Note: the PDK is modified. The flow below ran on IHP SG13G2 with a modified .lib file, in which the cells' delays, pin capacitances and power were randomly rescaled. The results are therefore not those of the original IHP SG13G2. The other PDK files (.lef, .gds, wire RC) are unchanged.

File: config.mk
export PLATFORM = ihp-sg13g2
export DESIGN_NAME = pipe_hazard_ctrl_flat
export DESIGN_NICKNAME = d
export VERILOG_FILES = /design/src/rtl/pipe_hazard_ctrl_if.sv /design/src/rtl/pipe_hazard_ctrl.sv /design/src/flat_wrapper.sv
export SDC_FILE = /design/constraint.sdc
export NUM_CORES = 1
export LEC_CHECK = 0
export CAP_MARGIN = 20
export CORE_AREA = 22 22 101 104
export CTS_BUF_LIST = sg13g2_buf_8
export CTS_CLUSTER_DIAMETER = 50
export DETAILED_ROUTE_END_ITERATION = 7
export DIE_AREA = 0 0 123 126
export DONT_BUFFER_PORTS = 1
export GPL_ROUTABILITY_DRIVEN = 0
export LIB_FILES = /design/modified/sg13g2_stdcell_typ_1p20V_25C.lib
export PLACE_DENSITY_LB_ADDON = 0.12
export SLEW_MARGIN = 20
export SYNTH_ARGS = -nofsm -noshare
export SYNTH_HDL_FRONTEND = slang
export SYNTH_SLANG_ARGS = --single-unit
File: constraint.sdc
create_clock -name Clk -period 0.8 [get_ports Clk]
set_input_delay 0.04 -clock Clk [delete_from_list [all_inputs] [get_ports Clk]]
set_output_delay 0.04 -clock Clk [all_outputs]
set_load 0.005 [all_outputs]
File: src/rtl/pipe_hazard_ctrl_if.sv
// rtl/pipe_hazard_ctrl_if.sv - hazard controller pipeline-side signal bundle
interface pipe_hazard_ctrl_if;
    logic [4:0]  IFID_Rs;
    logic [4:0]  IFID_Rt;
    logic        IFID_UsesRt;
    logic        IDEX_MemRead;
    logic [4:0]  IDEX_Rt;
    logic        BranchTaken;
    logic        LongOpStart;
    logic        ClearStats;
    logic        PCWrite;
    logic        IFIDWrite;
    logic        IFIDFlush;
    logic        IDEXBubble;
    logic        State;
    logic [15:0] StallCount;

    // Pipeline side: presents hazard information, consumes control enables
    modport master (
        output IFID_Rs, IFID_Rt, IFID_UsesRt, IDEX_MemRead, IDEX_Rt,
               BranchTaken, LongOpStart, ClearStats,
        input  PCWrite, IFIDWrite, IFIDFlush, IDEXBubble, State, StallCount
    );

    // Controller side
    modport slave (
        input  IFID_Rs, IFID_Rt, IFID_UsesRt, IDEX_MemRead, IDEX_Rt,
               BranchTaken, LongOpStart, ClearStats,
        output PCWrite, IFIDWrite, IFIDFlush, IDEXBubble, State, StallCount
    );
endinterface

File: src/rtl/pipe_hazard_ctrl.sv
// rtl/pipe_hazard_ctrl.sv - load-use / branch / long-op pipeline hazard controller
module pipe_hazard_ctrl #(
    parameter int LONG_LAT = 3
) (
    input  logic               Clk,
    input  logic               Reset,
    pipe_hazard_ctrl_if.slave  hz
);

    typedef enum logic {
        RUN  = 1'b0,
        LONG = 1'b1
    } state_t;

    localparam logic [3:0] CNT_LOAD = 4'(LONG_LAT - 1);

    state_t      state_q;
    logic [3:0]  cnt_q;
    logic [15:0] stall_q;

    logic lu;
    logic start_long;
    logic pc_write;
    logic ifid_write;
    logic ifid_flush;
    logic idex_bubble;

    // Load-use: a load in ID/EX targets a register the IF/ID instruction reads; r0 never hazards
    assign lu = hz.IDEX_MemRead & (hz.IDEX_Rt != 5'd0) &
                ((hz.IDEX_Rt == hz.IFID_Rs) |
                 (hz.IFID_UsesRt & (hz.IDEX_Rt == hz.IFID_Rt)));

    assign start_long = (state_q == RUN) & ~lu & ~hz.BranchTaken & hz.LongOpStart;

    // Same-cycle control enables; priority LU > branch > long-op start > free-run
    always_comb begin
        pc_write    = 1'b0;
        ifid_write  = 1'b0;
        ifid_flush  = 1'b0;
        idex_bubble = 1'b0;
        if (!Reset) begin
            if (state_q == LONG) begin
                idex_bubble = 1'b1;
            end else if (lu) begin
                idex_bubble = 1'b1;
            end else if (hz.BranchTaken) begin
                pc_write   = 1'b1;
                ifid_write = 1'b1;
                ifid_flush = 1'b1;
            end else if (hz.LongOpStart) begin
                // long op moves into ID/EX while fetch is frozen
                pc_write   = 1'b0;
            end else begin
                pc_write   = 1'b1;
                ifid_write = 1'b1;
            end
        end
    end

    // Mode tracking: RUN, or LONG counting down the remaining execute cycles
    always_ff @(posedge Clk or posedge Reset) begin
        if (Reset) begin
            state_q <= RUN;
            cnt_q   <= 4'd0;
        end else begin
            case (state_q)
                RUN: begin
                    if (start_long) begin
                        state_q <= LONG;
                        cnt_q   <= CNT_LOAD;
                    end
                end
                LONG: begin
                    if (cnt_q <= 4'd1) begin
                        state_q <= RUN;
                        cnt_q   <= 4'd0;
                    end else begin
                        cnt_q   <= cnt_q - 4'd1;
                    end
                end
                default: begin
                    state_q <= RUN;
                    cnt_q   <= 4'd0;
                end
            endcase
        end
    end

    // Saturating count of frozen-PC cycles; clear wins over a same-edge increment
    always_ff @(posedge Clk or posedge Reset) begin
        if (Reset) begin
            stall_q <= 16'd0;
        end else if (hz.ClearStats) begin
            stall_q <= 16'd0;
        end else if (!pc_write && (stall_q != 16'hFFFF)) begin
            stall_q <= stall_q + 16'd1;
        end
    end

    assign hz.PCWrite    = pc_write;
    assign hz.IFIDWrite  = ifid_write;
    assign hz.IFIDFlush  = ifid_flush;
    assign hz.IDEXBubble = idex_bubble;
    assign hz.State      = state_q;
    assign hz.StallCount = stall_q;

endmodule

File: src/flat_wrapper.sv
// flat-port wrapper written by rule: the top's interface ports become plain ports
module pipe_hazard_ctrl_flat 
#(
    parameter int LONG_LAT = 3
)
  (Clk, Reset, hz_IFID_Rs, hz_IFID_Rt, hz_IFID_UsesRt, hz_IDEX_MemRead, hz_IDEX_Rt, hz_BranchTaken, hz_LongOpStart, hz_ClearStats, hz_PCWrite, hz_IFIDWrite, hz_IFIDFlush, hz_IDEXBubble, hz_State, hz_StallCount);
  pipe_hazard_ctrl_if hz_i ();
  input  logic Clk;
  input  logic Reset;
  input wire logic [$bits(hz_i.IFID_Rs)-1:0] hz_IFID_Rs;
  input wire logic [$bits(hz_i.IFID_Rt)-1:0] hz_IFID_Rt;
  input wire logic [$bits(hz_i.IFID_UsesRt)-1:0] hz_IFID_UsesRt;
  input wire logic [$bits(hz_i.IDEX_MemRead)-1:0] hz_IDEX_MemRead;
  input wire logic [$bits(hz_i.IDEX_Rt)-1:0] hz_IDEX_Rt;
  input wire logic [$bits(hz_i.BranchTaken)-1:0] hz_BranchTaken;
  input wire logic [$bits(hz_i.LongOpStart)-1:0] hz_LongOpStart;
  input wire logic [$bits(hz_i.ClearStats)-1:0] hz_ClearStats;
  output wire logic [$bits(hz_i.PCWrite)-1:0] hz_PCWrite;
  output wire logic [$bits(hz_i.IFIDWrite)-1:0] hz_IFIDWrite;
  output wire logic [$bits(hz_i.IFIDFlush)-1:0] hz_IFIDFlush;
  output wire logic [$bits(hz_i.IDEXBubble)-1:0] hz_IDEXBubble;
  output wire logic [$bits(hz_i.State)-1:0] hz_State;
  output wire logic [$bits(hz_i.StallCount)-1:0] hz_StallCount;
  assign hz_i.IFID_Rs = hz_IFID_Rs;
  assign hz_i.IFID_Rt = hz_IFID_Rt;
  assign hz_i.IFID_UsesRt = hz_IFID_UsesRt;
  assign hz_i.IDEX_MemRead = hz_IDEX_MemRead;
  assign hz_i.IDEX_Rt = hz_IDEX_Rt;
  assign hz_i.BranchTaken = hz_BranchTaken;
  assign hz_i.LongOpStart = hz_LongOpStart;
  assign hz_i.ClearStats = hz_ClearStats;
  assign hz_PCWrite = hz_i.PCWrite;
  assign hz_IFIDWrite = hz_i.IFIDWrite;
  assign hz_IFIDFlush = hz_i.IFIDFlush;
  assign hz_IDEXBubble = hz_i.IDEXBubble;
  assign hz_State = hz_i.State;
  assign hz_StallCount = hz_i.StallCount;
  pipe_hazard_ctrl #(.LONG_LAT(LONG_LAT)) u_core (.Clk(Clk), .Reset(Reset), .hz(hz_i));
endmodule
File: ihp-sg13g2_excerpts/config.mk
# From ihp-sg13g2/config.mk (excerpt)
# A value set with ?= is a default, which the design's own settings replace.
export DONT_USE_CELLS += \
sg13g2_lgcp_1 \
sg13g2_sighold \
sg13g2_slgcp_1 \
sg13g2_dfrbp_2
export IO_PLACER_V ?= Metal2
export IO_PLACER_H ?= Metal3
export CORE_MARGIN ?= 17.5
export PLACE_DENSITY ?= 0.65
export MIN_ROUTING_LAYER    ?= Metal2
export MAX_ROUTING_LAYER    ?= Metal5
File: ihp-sg13g2_excerpts/tech.lef
# From ihp-sg13g2/lef/sg13g2_tech.lef (excerpt)
LAYER Metal1
  TYPE ROUTING ;
  DIRECTION HORIZONTAL ;
  PITCH 0.42 ;
  WIDTH 0.16 ;
END Metal1
LAYER Metal2
  TYPE ROUTING ;
  DIRECTION VERTICAL ;
  PITCH 0.48 ;
  WIDTH 0.20 ;
END Metal2
LAYER Metal3
  TYPE ROUTING ;
  DIRECTION HORIZONTAL ;
  PITCH 0.42 ;
  WIDTH 0.20 ;
END Metal3
LAYER Metal4
  TYPE ROUTING ;
  DIRECTION VERTICAL ;
  PITCH 0.48 ;
  WIDTH 0.20 ;
END Metal4
LAYER Metal5
  TYPE ROUTING ;
  DIRECTION HORIZONTAL ;
  PITCH 0.42 ;
  WIDTH 0.20 ;
END Metal5
# From ihp-sg13g2/lef/sg13g2_stdcell.lef (excerpt)
SITE CoreSite
  CLASS CORE ;
  SIZE 0.48 BY 3.78 ;
END CoreSite
File: ihp-sg13g2_excerpts/setRC.tcl
# From ihp-sg13g2/setRC.tcl (excerpt)
# Resistance in kohm and capacitance in pF, per um of wire. Final timing uses extracted values instead.
set_layer_rc -layer Metal2 -resistance 2.53519E-03 -capacitance 1.69121E-04
set_layer_rc -layer Metal3 -resistance 1.54329E-03 -capacitance 1.82832E-04
set_layer_rc -layer Metal4 -resistance 6.31424E-04 -capacitance 1.66454E-04
set_layer_rc -layer Metal5 -resistance 6.84051E-04 -capacitance 8.57431E-05
set_wire_rc -signal -resistance 2.07259E-03 -capacitance 1.73072E-04
set_wire_rc -clock -resistance 2.48603E-03 -capacitance 1.44812E-04
File: ihp-sg13g2_excerpts/modified/cells.lib
/* modified .lib (not the original values) */
/* Excerpt of the modified library that the flow read. It holds, for a selection of cell families,
   the type with the most instances after synthesis of the first run. Some cells of the worst setup
   path after layout of the first run are included. Some of that path's arcs have their delay table,
   with only the index points near the path's slews and loads. Where several tables fit an arc's
   edges, the slowest sets its delay; tables that set no delay on this path are left out. The other
   tables are samples, cut to their first index points. Other cells, attributes and tables are
   omitted. */
/* /design/modified/sg13g2_stdcell_typ_1p20V_25C.lib (modified) */
library (sg13g2_stdcell_typ_1p20V_25C) {
  delay_model : table_lookup;
  capacitive_load_unit (1,pf);
  leakage_power_unit : "1pW";
  time_unit : "1ns";
  voltage_unit : "1V";
  nom_voltage : 1.2;
  power_lut_template (POWER_7x7ds1) {
    variable_1 : input_transition_time;
    variable_2 : total_output_net_capacitance;
  }
  lu_table_template (TIMING_DELAY_7x7ds1) {
    variable_1 : input_net_transition;
    variable_2 : total_output_net_capacitance;
  }
  power_lut_template (passive_POWER_7x1ds1) {
    variable_1 : input_transition_time;
  }
  cell (sg13g2_a21oi_1) {
    area : 9.072;
    cell_leakage_power : 144.241;
    pin (Y) {
      direction : "output";
      function : "!((A1*A2)+B1)";
      max_capacitance : 0.3;
    }
    pin (A1) {
      direction : "input";
      capacitance : 0.00229058;
    }
    pin (A2) {
      direction : "input";
      capacitance : 0.00231761;
    }
    pin (B1) {
      direction : "input";
      capacitance : 0.0021875;
    }
  }
  cell (sg13g2_a221oi_1) {
    area : 14.5152;
    pin (Y) {
      direction : "output";
      function : "!((A1*A2)+(B1*B2)+C1)";
      max_capacitance : 0.3;
      timing () {
        related_pin : "A1";
        timing_sense : negative_unate;
        timing_type : combinational;
        when : "(A2 * B1 * !B2 * !C1)";
        cell_rise (TIMING_DELAY_7x7ds1) {
          index_1 ("0.0186, 0.0966");
          index_2 ("0.001, 0.0234, 0.039");
          values ( \
            "0.085432, 0.24588, 0.355937", \
            "0.10811, 0.27024, 0.38057" \
          );
        }
      }
    }
    pin (A1) {
      direction : "input";
      capacitance : 0.00225458;
    }
    pin (A2) {
      direction : "input";
      capacitance : 0.00228188;
    }
    pin (B1) {
      direction : "input";
      capacitance : 0.00222264;
    }
    pin (B2) {
      direction : "input";
      capacitance : 0.00229565;
    }
    pin (C1) {
      direction : "input";
      capacitance : 0.00217048;
    }
  }
  cell (sg13g2_and3_1) {
    area : 12.7008;
    cell_leakage_power : 159.862;
    pin (X) {
      direction : "output";
      function : "(A*B*C)";
      max_capacitance : 0.3;
    }
    pin (A) {
      direction : "input";
      capacitance : 0.00294144;
    }
    pin (B) {
      direction : "input";
      capacitance : 0.00291672;
    }
    pin (C) {
      direction : "input";
      capacitance : 0.00292608;
    }
  }
  cell (sg13g2_and4_1) {
    area : 14.5152;
    pin (X) {
      direction : "output";
      function : "(A*B*C*D)";
      max_capacitance : 0.3;
      timing () {
        related_pin : "D";
        timing_sense : positive_unate;
        timing_type : combinational;
        cell_rise (TIMING_DELAY_7x7ds1) {
          index_1 ("0.0186, 0.0966, 0.174");
          index_2 ("0.001, 0.0234");
          values ( \
            "0.115925, 0.184687", \
            "0.139124, 0.208204", \
            "0.156162, 0.22611" \
          );
        }
      }
    }
    pin (A) {
      direction : "input";
      capacitance : 0.00274893;
    }
    pin (B) {
      direction : "input";
      capacitance : 0.00289512;
    }
    pin (C) {
      direction : "input";
      capacitance : 0.00288978;
    }
    pin (D) {
      direction : "input";
      capacitance : 0.00289901;
    }
  }
  cell (sg13g2_buf_1) {
    area : 7.2576;
    cell_leakage_power : 76.1187;
    pin (X) {
      direction : "output";
      function : "A";
      max_capacitance : 0.3;
    }
    pin (A) {
      direction : "input";
      capacitance : 0.00176544;
    }
  }
  cell (sg13g2_buf_2) {
    area : 9.072;
    pin (X) {
      direction : "output";
      function : "A";
      max_capacitance : 0.6;
      timing () {
        related_pin : "A";
        timing_sense : positive_unate;
        timing_type : combinational;
        cell_fall (TIMING_DELAY_7x7ds1) {
          index_1 ("0.0186, 0.0966");
          index_2 ("0.001, 0.0468");
          values ( \
            "0.0354077, 0.0710894", \
            "0.0564506, 0.0928864" \
          );
        }
      }
    }
    pin (A) {
      direction : "input";
      capacitance : 0.00204302;
    }
  }
  cell (sg13g2_dfrbpq_1) {
    area : 48.9888;
    cell_leakage_power : 454.359;
    pin (Q) {
      direction : "output";
      function : "IQ";
      max_capacitance : 0.3;
    }
    pin (CLK) {
      direction : "input";
      capacitance : 0.00229883;
      internal_power () {
        rise_power (passive_POWER_7x1ds1) {
          index_1 ("0.0186, 0.0966, 0.174");
          values ( \
            "0.0121515, 0.0117266, 0.0117556" \
          );
        }
      }
    }
    pin (D) {
      direction : "input";
      capacitance : 0.00117828;
    }
    pin (RESET_B) {
      direction : "input";
      capacitance : 0.00422193;
    }
    ff (IQ,IQN) {
      clear : "RESET_B'";
      clocked_on : "CLK";
      next_state : "D";
    }
  }
  cell (sg13g2_dfrbpq_2) {
    area : 50.8032;
    pin (Q) {
      direction : "output";
      function : "IQ";
      max_capacitance : 0.6;
      timing () {
        related_pin : "CLK";
        timing_sense : non_unate;
        timing_type : rising_edge;
        cell_rise (TIMING_DELAY_7x7ds1) {
          index_1 ("0.0186, 0.0966");
          index_2 ("0.001, 0.0468");
          values ( \
            "0.145707, 0.208143", \
            "0.178374, 0.240803" \
          );
        }
      }
    }
    pin (CLK) {
      direction : "input";
      capacitance : 0.00230662;
    }
    pin (D) {
      direction : "input";
      capacitance : 0.00118132;
    }
    pin (RESET_B) {
      direction : "input";
      capacitance : 0.0042585;
    }
    ff (IQ,IQN) {
      clear : "RESET_B'";
      clocked_on : "CLK";
      next_state : "D";
    }
  }
  cell (sg13g2_inv_1) {
    area : 5.4432;
    cell_leakage_power : 92.6147;
    pin (Y) {
      direction : "output";
      function : "!(A)";
      max_capacitance : 0.3;
    }
    pin (A) {
      direction : "input";
      capacitance : 0.00260938;
    }
  }
  cell (sg13g2_inv_2) {
    area : 7.2576;
    pin (Y) {
      direction : "output";
      function : "!(A)";
      max_capacitance : 0.6;
      timing () {
        related_pin : "A";
        timing_sense : negative_unate;
        timing_type : combinational;
        cell_rise (TIMING_DELAY_7x7ds1) {
          index_1 ("0.0186, 0.0966");
          index_2 ("0.001, 0.0468");
          values ( \
            "0.0162724, 0.0767149", \
            "0.0306338, 0.115312" \
          );
        }
      }
    }
    pin (A) {
      direction : "input";
      capacitance : 0.00516414;
    }
  }
  cell (sg13g2_mux2_1) {
    area : 18.144;
    cell_leakage_power : 231.559;
    pin (X) {
      direction : "output";
      function : "(!S*A0)+(S*A1)";
      max_capacitance : 0.3;
      timing () {
        related_pin : "A0";
        timing_sense : positive_unate;
        timing_type : combinational;
        cell_rise (TIMING_DELAY_7x7ds1) {
          index_1 ("0.0186, 0.0966, 0.174");
          index_2 ("0.001, 0.0234, 0.039");
          values ( \
            "0.0388812, 0.0736365, 0.0954825", \
            "0.056359, 0.091278, 0.113171", \
            "0.0682525, 0.103611, 0.125575" \
          );
        }
      }
      internal_power () {
        related_pin : "S";
        rise_power (POWER_7x7ds1) {
          index_1 ("0.0186, 0.0966");
          index_2 ("0.001, 0.0234");
          values ( \
            "0.0157936, 0.0164558", \
            "0.0156346, 0.0162633" \
          );
        }
      }
    }
    pin (A0) {
      direction : "input";
      capacitance : 0.00214102;
    }
    pin (A1) {
      direction : "input";
      capacitance : 0.00222115;
    }
    pin (S) {
      direction : "input";
      capacitance : 0.00388874;
    }
  }
  cell (sg13g2_nand3_1) {
    area : 9.072;
    cell_leakage_power : 68.0041;
    pin (Y) {
      direction : "output";
      function : "!(A*B*C)";
      max_capacitance : 0.3;
    }
    pin (A) {
      direction : "input";
      capacitance : 0.00296616;
    }
    pin (B) {
      direction : "input";
      capacitance : 0.00309977;
    }
    pin (C) {
      direction : "input";
      capacitance : 0.00306855;
    }
  }
  cell (sg13g2_nand4_1) {
    area : 10.8864;
    pin (Y) {
      direction : "output";
      function : "!(A*B*C*D)";
      max_capacitance : 0.3;
      timing () {
        related_pin : "A";
        timing_sense : negative_unate;
        timing_type : combinational;
        cell_fall (TIMING_DELAY_7x7ds1) {
          index_1 ("0.0186, 0.0966, 0.174");
          index_2 ("0.001, 0.0234");
          values ( \
            "0.0377139, 0.155899", \
            "0.0549673, 0.177871", \
            "0.067124, 0.199812" \
          );
        }
      }
    }
    pin (A) {
      direction : "input";
      capacitance : 0.00295716;
    }
    pin (B) {
      direction : "input";
      capacitance : 0.00310065;
    }
    pin (C) {
      direction : "input";
      capacitance : 0.00311994;
    }
    pin (D) {
      direction : "input";
      capacitance : 0.00308932;
    }
  }
  cell (sg13g2_nor2_1) {
    area : 7.2576;
    cell_leakage_power : 115.264;
    pin (Y) {
      direction : "output";
      function : "!(A+B)";
      max_capacitance : 0.3;
      timing () {
        related_pin : "A";
        timing_sense : negative_unate;
        timing_type : combinational;
        cell_rise (TIMING_DELAY_7x7ds1) {
          index_1 ("0.0186, 0.0966, 0.174");
          index_2 ("0.001, 0.0234, 0.039");
          values ( \
            "0.0260077, 0.107209, 0.162872", \
            "0.0406786, 0.126505, 0.182355", \
            "0.0486502, 0.143342, 0.199904" \
          );
        }
      }
    }
    pin (A) {
      direction : "input";
      capacitance : 0.00249336;
    }
    pin (B) {
      direction : "input";
      capacitance : 0.00239363;
    }
  }
  cell (sg13g2_o21ai_1) {
    area : 9.072;
    cell_leakage_power : 186.161;
    pin (Y) {
      direction : "output";
      function : "!((A1+A2)*B1)";
      max_capacitance : 0.3;
      timing () {
        related_pin : "A1";
        timing_sense : negative_unate;
        timing_type : combinational;
        cell_rise (TIMING_DELAY_7x7ds1) {
          index_1 ("0.0186, 0.0966");
          index_2 ("0.001, 0.0234, 0.039");
          values ( \
            "0.0474575, 0.158775, 0.234999", \
            "0.0676973, 0.181783, 0.258207" \
          );
        }
      }
    }
    pin (A1) {
      direction : "input";
      capacitance : 0.00316926;
    }
    pin (A2) {
      direction : "input";
      capacitance : 0.00314016;
    }
    pin (B1) {
      direction : "input";
      capacitance : 0.00301705;
    }
  }
  cell (sg13g2_or2_1) {
    area : 9.072;
    cell_leakage_power : 151.661;
    pin (X) {
      direction : "output";
      function : "(A+B)";
      max_capacitance : 0.3;
    }
    pin (A) {
      direction : "input";
      capacitance : 0.00271563;
    }
    pin (B) {
      direction : "input";
      capacitance : 0.00252683;
    }
  }
  cell (sg13g2_or3_1) {
    area : 12.7008;
    pin (X) {
      direction : "output";
      function : "(A+B+C)";
      max_capacitance : 0.3;
      timing () {
        related_pin : "C";
        timing_sense : positive_unate;
        timing_type : combinational;
        cell_fall (TIMING_DELAY_7x7ds1) {
          index_1 ("0.0186, 0.0966");
          index_2 ("0.001, 0.0234, 0.039");
          values ( \
            "0.0540672, 0.0899328, 0.108369", \
            "0.0678264, 0.104004, 0.122295" \
          );
        }
      }
    }
    pin (A) {
      direction : "input";
      capacitance : 0.00285365;
    }
    pin (B) {
      direction : "input";
      capacitance : 0.00278039;
    }
    pin (C) {
      direction : "input";
      capacitance : 0.00264339;
    }
  }
  cell (sg13g2_xor2_1) {
    area : 14.5152;
    cell_leakage_power : 125.676;
    pin (X) {
      direction : "output";
      function : "(A^B)";
      max_capacitance : 0.3;
      timing () {
        related_pin : "A";
        timing_sense : non_unate;
        timing_type : combinational;
        cell_rise (TIMING_DELAY_7x7ds1) {
          index_1 ("0.0186, 0.0966");
          index_2 ("0.001, 0.0234, 0.039");
          values ( \
            "0.0487427, 0.158254, 0.233257", \
            "0.0724919, 0.185727, 0.260974" \
          );
        }
      }
      internal_power () {
        related_pin : "B";
        rise_power (POWER_7x7ds1) {
          index_1 ("0.0186, 0.0966");
          index_2 ("0.001, 0.0234");
          values ( \
            "0.0141009, 0.0132701", \
            "0.0127181, 0.0126079" \
          );
        }
      }
    }
    pin (A) {
      direction : "input";
      capacitance : 0.00677942;
    }
    pin (B) {
      direction : "input";
      capacitance : 0.00606002;
    }
  }
}
Results with the modified .lib:
# == After elaboration in Yosys (flattened, before gate mapping) ==
# Index checks and enable logic that the tools add are counted.
# word_totals
out_inout_bits,21
in_bits,22
elab_cells,44
regBits,21
# op_classes
bitwise,10
order_cmp,1
reduce_logical,4
add_sub_neg,2
n_eq_ne,4
mux,20
# ops
cell,n
two-way mux 16 bit,2
adder 16 x 1 -> 16 bit (second input constant),1
!= test 16 bit (second input constant),1
two-way mux 1 bit,14
== test 5 bit,2
two-way mux 4 bit,2
case mux 4 bit (2 select lines),1
AND 1 bit,6
nonzero test 5 bit,1
<= comparator 4 x 1 -> 1 bit (second input constant),1
subtractor 4 x 1 -> 4 bit (second input constant),1
NOT 1 bit,3
!= test 2 x 1 -> 1 bit (second input constant),1
case mux 1 bit (2 select lines),1
nonzero test 2 bit,1
logical AND 1 bit,1
zero test 1 bit,1
bitwise OR 1 bit,1

# == Longest topological paths before layout ==
# Gate-level depths: netlist of the first run.
# logic_depth
ltp_word,11
mapped_depth,8
mapped_depth_nobuf,6

# == Least setup slack after synthesis of the first run ==
# Ideal clock, no wire load.
# synth_path
path_type,reg2reg
start,register u_core.stall_q[0] (netlist: u_core.hz.StallCount[0])
end,register u_core.stall_q[14] (netlist: u_core.hz.StallCount[14])
period_less_slack_ps,858
required_time_ps,685
setup_time_ps,115
path_slack_ps,-58
n_path_buf,0
stages_incl_launch_ff,7
t_arrival_ps,743
path_cell_list,dfrbpq_1 > and4_1 > nand4_1 > or3_1 > inv_2 > nand4_1 > a221oi_1
# synth_between
elab_chain_cells,3
word_cells_on_any_way,6
classes_between,add/sub: 1; eq/ne: 1; mux: 2; reduce/logical: 2
# synth_rtl
item,line,source
start: declaration,pipe_hazard_ctrl.sv:19,logic [15:0] stall_q;
start signal: assignment,pipe_hazard_ctrl.sv:96,stall_q <= stall_q + 16'd1;
adder 16 x 1 -> 16 bit or != test 16 bit (tied branches),"pipe_hazard_ctrl.sv:96, pipe_hazard_ctrl.sv:95",
two-way mux 16 bit or logical AND 1 bit (tied branches),pipe_hazard_ctrl.sv:95,end else if (!pc_write && (stall_q != 16'hFFFF)) begin
two-way mux 16 bit or nonzero test 2 bit (tied branches),--,
# Several ways; a longest one is shown, not always the timed one. The select of a mux whose other input is x is not followed.
# A chain may end at the register's enable or synchronous reset.

# == Worst setup path after layout of the first run ==
# Ends and elaborated chain as after synthesis.

# == Use of the excerpt's cells after synthesis of the first run ==
# synth_cells_by_type
cell_type,n,total_area_um2
dfrbpq_1,21,1028.8
nor2_1,16,116.1
inv_1,14,76.2
xor2_1,9,130.6
nand3_1,9,81.6
mux2_1,8,145.2
nand4_1,8,87.1
a21oi_1,8,72.6
o21ai_1,8,72.6
and3_1,6,76.2
and4_1,5,72.6
buf_1,5,36.3
or2_1,3,27.2
a221oi_1,2,29.0
buf_2,2,18.1
or3_1,1,12.7
inv_2,1,7.3
types not in the excerpt (10),29,292.1
all cells,155,2382.3

# == Slew, load and delay along the final worst setup path of the first run ==
# Loads are pin plus wire capacitance. Wire resistance can move a delay away from a plain table lookup.
# layout_path_start
path_type,reg2reg
launch_clock_arrival_ns,0.0750
# layout_arcs
cell_type,pins,edge_in_out,wire_delay_in_ns,input_slew_ns,load_cap_pF,cell_delay_ns,out_arrival_ns
dfrbpq_2,CLK->Q,rise->rise,0.0000,0.0147,0.0075,0.1529,0.2279
and4_1,D->X,rise->rise,0.0001,0.0265,0.0078,0.1390,0.3670
nand4_1,A->Y,rise->fall,0.0001,0.0457,0.0026,0.0525,0.4196
buf_2,A->X,fall->fall,0.0000,0.0468,0.0119,0.0515,0.4711
or3_1,C->X,fall->fall,0.0002,0.0181,0.0087,0.0662,0.5376
inv_2,A->Y,fall->rise,0.0000,0.0238,0.0079,0.0266,0.5642
nand4_1,A->Y,rise->fall,0.0000,0.0216,0.0052,0.0605,0.6248
a221oi_1,A1->Y,fall->rise,0.0001,0.0627,0.0026,0.1100,0.7348
# layout_capture
t_arrival_ns,0.7348
required_time_ns,0.7588
path_slack_ns,0.0240

Results with the modified .lib:
==> run_results.csv, run 1 <==
group,metric,value,unit
clock_tree,cts_max_path_buffers,2,
floorplanning,coreArea,6249,µm²
layout,utilization,44.66,%
logic_synthesis,synth_seq_area_share,43.18,%
power_and_ir_drop,cellPowerDensity,1108,nW/µm²
worst_setup_path,cp.arrival,0.73,ns
detailed_routing,detailedRoute.firstIterationViolations,83,
worst_setup_path,critPathCaptureType,"flop",
floorplanning,n_tap_cell,0,
logic_synthesis,yosys.area_share.simple,27.88,%
layout,final_cell_mix,"31 x buf_1, 19 x dfrbpq_1, 15 x inv_1",
timing,hold_slack,0.01001,ns
detailed_routing,drt_pre_antenna_iters,4,
detailed_routing,drc,0,
detailed_routing,via_per_inst,6.057,
clock_tree,hold_buffers,0,
timing,relSlewSlack,95.18,%
min_path,min_path_type,"input port to flop",
grt,grt_max_degree,24,
grt,antenna_found_initial,0,
timing,tightest_slew,0.1208,ns
timing,hold_viol_final,0,
worst_setup_path,cp_max_fo,3,
worst_setup_path,worstSetupPathType,"flop to flop",
place,port_buffers,0,
floorplanning,initial_core_util,38.12,%
clock_tree,cts_tree,"built",
timing,drv_fanout,0,
floorplanning,boundaryPins,43,
layout,areaGrowthSynthToFinish,17.14,%
run,cap_viol_max_count,0,
grt,grt_usage,4.551,%
status,status,"finished, final reports clean",
grt,grt_pass1_wl,7.790,mm
timing,fin_crit_sh,97.00,%
timing,finalClockSkew,0.0008203,ns
detailed_routing,avgRoutedWirePerCell,25.48,µm
layout,layout_commonest_cell,"buf_1",
timing,setup_tns,0,ns
clock_tree,htreeDepth,2,
logic_synthesis,synth_nets,177,
timing,min_period,0.7760,ns
logic_synthesis,synth_mux_area_share,6.093,%
floorplanning,core.rowCount,21,
logic_synthesis,synth_comb_area_leader,"simple AND/OR/NAND/NOR gates",
logic_synthesis,synthXorXnorAreaFrac,6.093,%
detailed_routing,finalWirelength,4.944,mm
logic_synthesis,yosys_warnings,1,
logic_synthesis,ys_seq_elements,21,
logic_synthesis,synth_compound_area_share,10.97,%
timing,fmax,1289,MHz
clock_tree,cts_buffers,5,
power_and_ir_drop,peakVddDrop,7520,µV
timing,rsz0062_at_grt,"yes",
layout,fin_nets,215,
grt,grt_pass1_vias,1195,
timing,drv_slew,0,
logic_synthesis,netlist_area,2382,µm²
layout,drive_gt1_share,12.37,%
floorplanning,fp.dieW,123,µm
logic_synthesis,avgSynthCellArea,15.37,µm²
floorplanning,dieHeight,126,µm
worst_setup_path,cp_data_required_time,0.76,ns
detailed_routing,vias,1175,
grt,grt.overflow.total,0,
clock_tree,cts.sinks,21,
clock_tree,clock_latency,0.08,ns
logic_synthesis,ys_types,27,
clock_tree,clk_root_buffer_cell,"buf_8",
logic_synthesis,synth_cells,155,
floorplanning,dieArea,15500,µm²
detailed_routing,ant_nets,0,
power_and_ir_drop,p_leak,227.0,nW
clock_tree,clkTransAtPathRegs,0.01,ns
worst_setup_path,cp-start-kind,"flop",
place,dpl.hpwl,3.887,mm
layout,antenna_cells,0,
timing,setup_viol,0,
-- Yosys cell counts --
master | n | area (µm²)
xnor2_1 | 1 | 14.52
or2_1 | 3 | 27.22
a221oi_1 | 2 | 29.03
buf_1 | 5 | 36.29
buf_2 | 2 | 18.14
or3_1 | 1 | 12.70
inv_2 | 1 | 7.258
nor2_1 | 16 | 116.1
dfrbpq_1 | 21 | 1029
nor4_1 | 1 | 10.89
nand2_1 | 4 | 29.03
a21oi_1 | 8 | 72.58
o21ai_1 | 8 | 72.58
nand3_1 | 9 | 81.65
and2_1 | 1 | 9.072
nor2b_1 | 9 | 81.65
or4_1 | 1 | 14.52
xor2_1 | 9 | 130.6
a21o_1 | 6 | 76.20
and3_1 | 6 | 76.20
mux2_1 | 8 | 145.2
and4_1 | 5 | 72.58
a22oi_1 | 1 | 10.85
nand4_1 | 8 | 87.09
nor3_1 | 4 | 36.29
nand2b_1 | 1 | 9.072
inv_1 | 14 | 76.20
-- worst paths after layout --
path                                                     startpoint                              endpoint  slack, ns  cells past startpoint
max in group asynchronous                                     Reset   u_core.hz.StallCount[4]$_DFFE_PP0P_       0.46                      3
worst min-delay path                                  hz_ClearStats  u_core.hz.StallCount[13]$_DFFE_PP0P_       0.01                      1
worst max register to register  u_core.hz.StallCount[0]$_DFFE_PP0P_  u_core.hz.StallCount[14]$_DFFE_PP0P_       0.02                      7
worst min register to register          u_core.cnt_q[3]$_DFFE_PP0P_           u_core.cnt_q[3]$_DFFE_PP0P_       0.23                      1
min in group asynchronous                                     Reset   u_core.hz.StallCount[0]$_DFFE_PP0P_       0.21                      2
worst max-delay path            u_core.hz.StallCount[0]$_DFFE_PP0P_  u_core.hz.StallCount[14]$_DFFE_PP0P_       0.02                      7
-- report_power, final --
| part | switching (W) | internal [W] |
|---|---|---|
| Combinational | 0.000197 | 0.000247 |
| Sequential | 0.0000350 | 0.00170 |
| Clock | 0.000247 | 0.000662 |
-- per-stage QoR --
stage | setup slack [ns] | power (W) | cell area, µm² | cells
after floorplan | -0.005947 | 0.002074 | 2395 | 155
after global placement | -0.009555 | 0.002175 | 2586 | 181
after detailed placement | -0.02939 | 0.002186 | 2586 | 181
after CTS | 0.002279 | 0.003106 | 2743 | 192
after global routing | -0.03247 | 0.003204 | 2791 | 194
final | 0.02401 | 0.003091 | 2791 | 194
-- worst max-delay path, stage by stage, from the launching register on --
cell      delay (ns)
dfrbpq_2        0.15
and4_1          0.14
nand4_1         0.05
buf_2           0.05
or3_1           0.07
inv_2           0.03
nand4_1         0.06
a221oi_1        0.11
-- logic make-up after synthesis --
family	count (synthesis)
multiplexers	8
AO/OA/AOI/OAI	25
XOR/XNOR	10
AND/OR/NAND/NOR	69
buffers and inverters	22
flip-flops	21
-- state kept, by name, summed over array words and instances (netlist names) --
name / flops
u_core.hz.StallCount: 16
u_core.hz.State: 1
u_core.cnt_q: 4
-- timing repair --
item                                    in CTS  in global routing
resized for setup                            0                 10
setup buffers                                3                  2
endpoints found under the setup margin       6                 15
pin swaps                                    2                 19
-- per-layer routing --
metal   track usage (%)  wire (µm)  vias up
Metal1                -          -      634
Metal2            11.48       2612      524
Metal3            7.291       2243       17
Metal4                0         89        0
Metal5                0          0        -
-- area by class of cell --
cell class | count | area (µm²)
inverters | 15 | 87.09
multi-input cells | 112 | 1248
clock inverters | 3 | 16.33
flip-flops and latches | 21 | 1032
repair buffers | 38 | 288.5
clock buffers | 5 | 117.9
fillers | 399 | 3458
Note: power is estimated with default switching activity, not from simulation.
==> inputs of run 2 (changes only) <==
--- a/config.mk
+++ b/config.mk
@@ -5,13 +5,15 @@
 export SDC_FILE = /design/constraint.sdc
 export NUM_CORES = 1
 export LEC_CHECK = 0
+export BUFFER_PORTS_ARGS = -buffer_cell sg13g2_buf_2
 export CAP_MARGIN = 20
-export CORE_AREA = 22 22 101 104
+export CELL_PAD_IN_SITES_DETAIL_PLACEMENT = 0
+export CELL_PAD_IN_SITES_GLOBAL_PLACEMENT = 1
+export CORE_AREA = 22 22 104 107
 export CTS_BUF_LIST = sg13g2_buf_8
 export CTS_CLUSTER_DIAMETER = 50
 export DETAILED_ROUTE_END_ITERATION = 7
-export DIE_AREA = 0 0 123 126
-export DONT_BUFFER_PORTS = 1
+export DIE_AREA = 0 0 126 129
 export GPL_ROUTABILITY_DRIVEN = 0
 export LIB_FILES = /design/modified/sg13g2_stdcell_typ_1p20V_25C.lib
 export PLACE_DENSITY_LB_ADDON = 0.12
Results with the modified .lib:
==> run 2 against run 1 <==
Net effect:
- critical path depth did not move
- final cell count increased by 21%
- core utilization is 1.7 points higher
- largest cell class unchanged
- wire length is 6.4% higher
- sequential share of layout area fell by 4.2 points
==> run_results.csv, run 2 (synthesis gave the netlist of run 1 again) <==
group,metric,value,unit
clock_tree,cts.sinks,21,
floorplanning,dieHeight,129,µm
worst_setup_path,critPathLaunch,"u_core.hz.StallCount[1]$_DFFE_PP0P_",
clock_tree,clock_latency,0.07,ns
detailed_routing,avgRoutedWirePerCell,22.39,µm
worst_setup_path,critPathCaptureType,"flop",
layout,layout_commonest_cell,"buf_2",
min_path,min_path_type,"input port to flop",
clock_tree,clkTransAtPathRegs,0.01,ns
timing,finalClockSkew,0.001245,ns
floorplanning,fp.dieW,126,µm
timing,setup_viol,0,
detailed_routing,finalWirelength,5.262,mm
layout,largest_reg_flops,16,
floorplanning,dieArea,16250,µm²
timing,drv_fanout,0,
timing,tightest_slew,0.1313,ns
layout,drive_gt1_share,25.96,%
layout,fillers,427,
clock_tree,cts_buffers,5,
clock_tree,clk_root_buffer_cell,"buf_8",
worst_setup_path,r2r_start,"u_core.hz.StallCount[1]$_DFFE_PP0P_",
detailed_routing,vias,1295,
floorplanning,coreArea,6786,µm²
power_and_ir_drop,power,0.003229,W
timing,rsz0062_at_grt,"yes",
worst_setup_path,worstSetupPathType,"flop to flop",
place,dpl.hpwl,4.278,mm
grt,grt_max_degree,9,
place,pre_cts_ws,0.005658,ns
power_and_ir_drop,peakVddDrop,9973,µV
worst_setup_path,max_stage_delay,0.15,ns
power_and_ir_drop,cellPowerDensity,1026,nW/µm²
detailed_routing,drc,0,
clock_tree,cts_max_path_buffers,2,
timing,hold_slack,0.06800,ns
worst_setup_path,crit_end,"u_core.hz.StallCount[14]$_DFFE_PP0P_",
layout,fin_nets,256,
detailed_routing,ant_nets,0,
run,cap_viol_max_count,0,
grt,grt_usage,4.594,%
worst_setup_path,cp_max_fo,4,
timing,drv_slew,0,
worst_setup_path,cp_top_family,"simple AND/OR/NAND/NOR gates",
detailed_routing,via_per_inst,5.511,
power_and_ir_drop,p_leak,240.8,nW
timing,fin_crit_sh,98.99,%
grt,grt.overflow.total,0,
place,placed_cells,224,
worst_setup_path,rr_worst_depth,7,
floorplanning,core.rowCount,22,
grt,grt_pass1_wl,8.301,mm
worst_setup_path,cp-start-kind,"flop",
status,status,"finished, final reports clean",
clock_tree,hold_buffers,0,
worst_setup_path,cp.arrival,0.75,ns
detailed_routing,drt_pre_antenna_iters,4,
place,port_buffers,42,
worst_setup_path,critPathSlowestCell,"dfrbpq_2",
layout,areaGrowthSynthToFinish,32.14,%
layout,final_cell_count_no_fill,235,
timing,hold_viol_final,0,
grt,antenna_found_initial,0,
floorplanning,boundaryPins,43,
layout,final_cell_mix,"48 x buf_2, 31 x buf_1, 19 x dfrbpq_1",
worst_setup_path,path_common_cell,"nand4_1",
worst_setup_path,rrSetupSlack,0.008,ns
clock_tree,cts_tree,"built",
worst_setup_path,r2r-end,"u_core.hz.StallCount[14]$_DFFE_PP0P_",
detailed_routing,detailedRoute.firstIterationViolations,43,
worst_setup_path,path_buf_inv,2,
timing,relSlewSlack,94.76,%
floorplanning,initial_core_util,35.11,%
layout,antenna_cells,0,
clock_tree,htreeDepth,2,
worst_setup_path,crit_chain,"and4_1, nand4_1, buf_2, or3_1, inv_2, nand4_1, a221oi_1",
floorplanning,n_tap_cell,0,
grt,grt_pass1_vias,1376,
worst_setup_path,path_depth,7,
timing,min_period,0.7919,ns
layout,utilization,46.39,%
worst_setup_path,cp_data_required_time,0.76,ns
timing,setup_ws,0.008104,ns
timing,fmax,1263,MHz
## run 2: how the worst min path moves through the flow
| stage | startpoint | end | slack (ns) | cells past startpoint |
|---|---|---|---|---|
| after detailed placement | hz_ClearStats | u_core.hz.StallCount[0]$_DFFE_PP0P_ | 0.15 | 2 |
| after global routing | hz_ClearStats | u_core.hz.StallCount[0]$_DFFE_PP0P_ | 0.07 | 2 |
| final | hz_ClearStats | u_core.hz.StallCount[0]$_DFFE_PP0P_ | 0.07 | 2 |
| after global placement | hz_ClearStats | u_core.hz.StallCount[0]$_DFFE_PP0P_ | 0.14 | 2 |
| after CTS | hz_ClearStats | u_core.hz.StallCount[0]$_DFFE_PP0P_ | 0.07 | 2 |
| after floorplan | Reset | hz_IDEXBubble | 0.1 | 1 |
## run 2: repair_timing
action                                  in CTS  in global routing
cloned                                       0                  0
setup buffers                                0                  3
pin swaps                                    0                  4
endpoints found under the setup margin       1                 14
resized for setup                            1                  5
## run 2: area by class of cell
class / instances / area (µm²) / share of cell area, %
flip-flops and latches: 21 / 1032 / 32.80
clock inverters: 3 / 16.33 / 0.5187
repair buffers: 79 / 660.4 / 20.98
clock buffers: 5 / 117.9 / 3.746
multi-input cells: 112 / 1236 / 39.25
inverters: 15 / 85.28 / 2.709
## run 2: routing by layer
| metal | up-vias | global-route usage (%) | wire length, µm |
|---|---|---|---|
| Metal5 | - | 0 | 0 |
| Metal4 | 0 | 0 | 81 |
| Metal3 | 23 | 7.604 | 2409 |
| Metal2 | 558 | 11.27 | 2772 |
| Metal1 | 714 | - | - |
## run 2: worst reg2reg max path, delay by kind of cell, from the launching register on
kind / cells / stage delay, ns
AND/OR/NAND/NOR: 4 / 0.33
flip-flops: 1 / 0.15
AO/OA/AOI/OAI: 1 / 0.11
buffers and inverters: 2 / 0.08
## run 2: where the power goes
group	internal, W	switching (W)
clock	0.000662	0.000251
sequential	0.00170	0.0000315
combinational	0.000343	0.000239
total	0.00271	0.000521
## run 2: stage by stage
stage,instance area (µm²),setup TNS (ns)
finish,3148,0
global route,3148,-0.1482
CTS,3110,0
detailed placement,2974,0
global placement,2974,0
floorplan,2395,-0.005947
==> inputs of run 3 (changes only) <==
--- a/config.mk
+++ b/config.mk
@@ -9,11 +9,11 @@
 export CAP_MARGIN = 20
 export CELL_PAD_IN_SITES_DETAIL_PLACEMENT = 0
 export CELL_PAD_IN_SITES_GLOBAL_PLACEMENT = 1
-export CORE_AREA = 22 22 104 107
+export CORE_AREA = 22 22 101 104
 export CTS_BUF_LIST = sg13g2_buf_8
 export CTS_CLUSTER_DIAMETER = 50
 export DETAILED_ROUTE_END_ITERATION = 7
-export DIE_AREA = 0 0 126 129
+export DIE_AREA = 0 0 123 126
 export GPL_ROUTABILITY_DRIVEN = 0
 export LIB_FILES = /design/modified/sg13g2_stdcell_typ_1p20V_25C.lib
 export PLACE_DENSITY_LB_ADDON = 0.12
==> constraint.sdc (replaced) <==
create_clock -name Clk -period 0.9 [get_ports Clk]
set_input_delay 0.045 -clock Clk [delete_from_list [all_inputs] [get_ports Clk]]
set_output_delay 0.045 -clock Clk [all_outputs]
set_load 0.005 [all_outputs]
Results with the modified .lib:
==> run 3 against run 2 <==
Net effect:
- combinational power decreased by 16%
- wire length is 3.9% lower
- maximum frequency down 4.7%
- clock power down 13%
- core utilization up 2.4 points
- clock-buffer cell count did not move
- critical path type unchanged
- critical endpoint unchanged
- largest cell class unchanged
- largest power group unchanged
==> run_results.csv, run 3 (synthesis gave the netlist of run 1 again) <==
group,metric,value,unit
status,status,"finished, final reports clean",
timing,hold_viol_final,0,
worst_setup_path,critPathSlowestCell,"dfrbpq_1",
power_and_ir_drop,cellPowerDensity,926.3,nW/µm²
detailed_routing,detailedRoute.firstIterationViolations,25,
detailed_routing,finalWirelength,5.056,mm
worst_setup_path,rrSetupSlack,0.07,ns
power_and_ir_drop,power.internal,0.002384,W
timing,setup_ws,0.06941,ns
clock_tree,htreeDepth,2,
worst_setup_path,path_depth,7,
floorplanning,coreArea,6249,µm²
timing,min_period,0.8306,ns
detailed_routing,avgRoutedWirePerCell,22.37,µm
grt,grt_max_degree,9,
worst_setup_path,crit_end,"u_core.hz.StallCount[14]$_DFFE_PP0P_",
place,dpl.hpwl,4.187,mm
worst_setup_path,path_common_cell,"nand4_1",
detailed_routing,drt_pre_antenna_iters,4,
worst_setup_path,critPathLaunch,"u_core.hz.StallCount[3]$_DFFE_PP0P_",
worst_setup_path,cp-start-kind,"flop",
worst_setup_path,r2r-end,"u_core.hz.StallCount[14]$_DFFE_PP0P_",
timing,tightest_slew,0.1138,ns
place,port_buffers,42,
layout,fin_nets,247,
layout,fillers,372,
worst_setup_path,cp_top_family,"simple AND/OR/NAND/NOR gates",
floorplanning,fp.dieW,123,µm
detailed_routing,routedLengthmetal2,2.465,mm
grt,grt.overflow.total,0,
timing,finalClockSkew,0.0005082,ns
timing,setup_tns,0,ns
clock_tree,cts_tree,"built",
clock_tree,clk_root_buffer_cell,"buf_8",
timing,drv_fanout,0,
layout,layout_commonest_cell,"buf_2",
timing,fmax,1204,MHz
layout,areaGrowthSynthToFinish,28.03,%
layout,largest_reg_flops,16,
power_and_ir_drop,power.switching,0.0004408,W
floorplanning,dieArea,15500,µm²
grt,grt_pass1_wl,7.927,mm
min_path,min_path_cells,2,
clock_tree,cts.sinks,21,
timing,setup_viol,0,
worst_setup_path,r2r_start,"u_core.hz.StallCount[3]$_DFFE_PP0P_",
worst_setup_path,cp_data_required_time,0.85,ns
floorplanning,dieHeight,126,µm
power_and_ir_drop,clock_power_share,28.2,%
worst_setup_path,rr_worst_depth,7,
clock_tree,hold_buffers,0,
worst_setup_path,path_buf_inv,2,
power_and_ir_drop,power_switching_share,15.60,%
grt,grt_usage,4.544,%
timing,relSlewSlack,95.46,%
worst_setup_path,worstSetupPathType,"flop to flop",
floorplanning,initial_core_util,38.12,%
floorplanning,boundaryPins,43,
layout,antenna_cells,0,
clock_tree,clkTransAtPathRegs,0.01,ns
layout,drive_gt1_share,22.12,%
place,pre_cts_ws,0.04780,ns
timing,fin_crit_sh,92.29,%
layout,ff_latch_area,1029,µm²
place,placed_cells,217,
detailed_routing,wl_metal4,82,µm
worst_setup_path,max_stage_delay,0.16,ns
worst_setup_path,crit_chain,"and4_1, nand4_1, buf_2, or3_1, inv_2, nand4_1, a221oi_1",
layout,final_cell_count_no_fill,226,
power_and_ir_drop,peakVddDrop,3771,µV
grt,antenna_found_initial,0,
detailed_routing,detailroute.wirelength.metal3,2.508,mm
detailed_routing,via_per_inst,5.531,
detailed_routing,top_layer,"Metal4",
clock_tree,cts_resized,0,
power_and_ir_drop,p_seq_share,54.5,%
detailed_routing,drc,0,
worst_setup_path,cp.arrival,0.78,ns
power_and_ir_drop,p_leak,214.3,nW
floorplanning,n_tap_cell,0,
run,cap_viol_max_count,0,
layout,final_cell_mix,"44 x buf_2, 26 x buf_1, 21 x dfrbpq_1",
worst_setup_path,critPathCaptureType,"flop",
layout,multiInputGateArea,1216,µm²
clock_tree,cts_buffers,5,
grt,grt_pass1_vias,1297,
floorplanning,core.rowCount,21,
layout,utilization,48.81,%
detailed_routing,ant_nets,0,
clock_tree,clock_latency,0.07,ns
timing,drv_slew,0,
detailed_routing,vias,1250,
min_path,min_path_type,"input port to flop",
power_and_ir_drop,combPwrFrac,17.3,%
worst_setup_path,cp_max_fo,4,
clock_tree,cts_max_path_buffers,2,
==> run 3: routing by layer <==
layer   vias to the layer above  global-route usage, %
Metal1                      695                      -
Metal2                      539                  10.74
Metal3                       16                  7.810
Metal4                        0                      0
Metal5                        -                      0
==> run 3: cell type report <==
type / count / share of cell area, %
Clock buffer: 5 / 3.867
Clock inverter: 3 / 0.5354
Inverter: 15 / 2.736
Multi-Input combinational cell: 112 / 39.86
Sequential cell: 21 / 33.73
Timing Repair Buffer: 70 / 19.27
==> run 3: what timing repair did <==
| item | in CTS | in global routing |
|---|---|---|
| setup buffers | 0 | 1 |
| endpoints found under the hold margin | 0 | 0 |
| setup endpoints to repair | 0 | 2 |
==> run 3: power groups by stage <==
stage          Combinational [W]  Clock [W]  Sequential, W
2_1_floorplan           0.000284          0        0.00156
3_3_place_gp            0.000489          0        0.00154
3_5_place_dp            0.000498          0        0.00155
4_1_cts                 0.000498   0.000819        0.00154
5_1_grt                 0.000541   0.000855        0.00155
6_report                0.000489   0.000797        0.00154
==> run 3: metrics by stage <==
stage | total power [W] | hold slack, ns | area (µm²)
4_1_cts | 0.002857 | 0.07330 | 3041
3_3_place_gp | 0.002034 | 0.1497 | 2907
3_5_place_dp | 0.002044 | 0.1516 | 2907
6_report | 0.002825 | 0.07368 | 3050
5_1_grt | 0.002941 | 0.08196 | 3050
2_1_floorplan | 0.001839 | 0.1069 | 2382
==> run 3: worst min-delay path by stage <==
stage                  startpoint                                  end  slack [ns]
detailed placement  hz_ClearStats  u_core.hz.StallCount[0]$_DFFE_PP0P_        0.15
CTS                 hz_ClearStats  u_core.hz.StallCount[0]$_DFFE_PP0P_        0.07
floorplan                   Reset                        hz_IDEXBubble        0.11
finish              hz_ClearStats  u_core.hz.StallCount[0]$_DFFE_PP0P_        0.07
global route        hz_ClearStats  u_core.hz.StallCount[0]$_DFFE_PP0P_        0.08
global placement    hz_ClearStats  u_core.hz.StallCount[0]$_DFFE_PP0P_        0.15
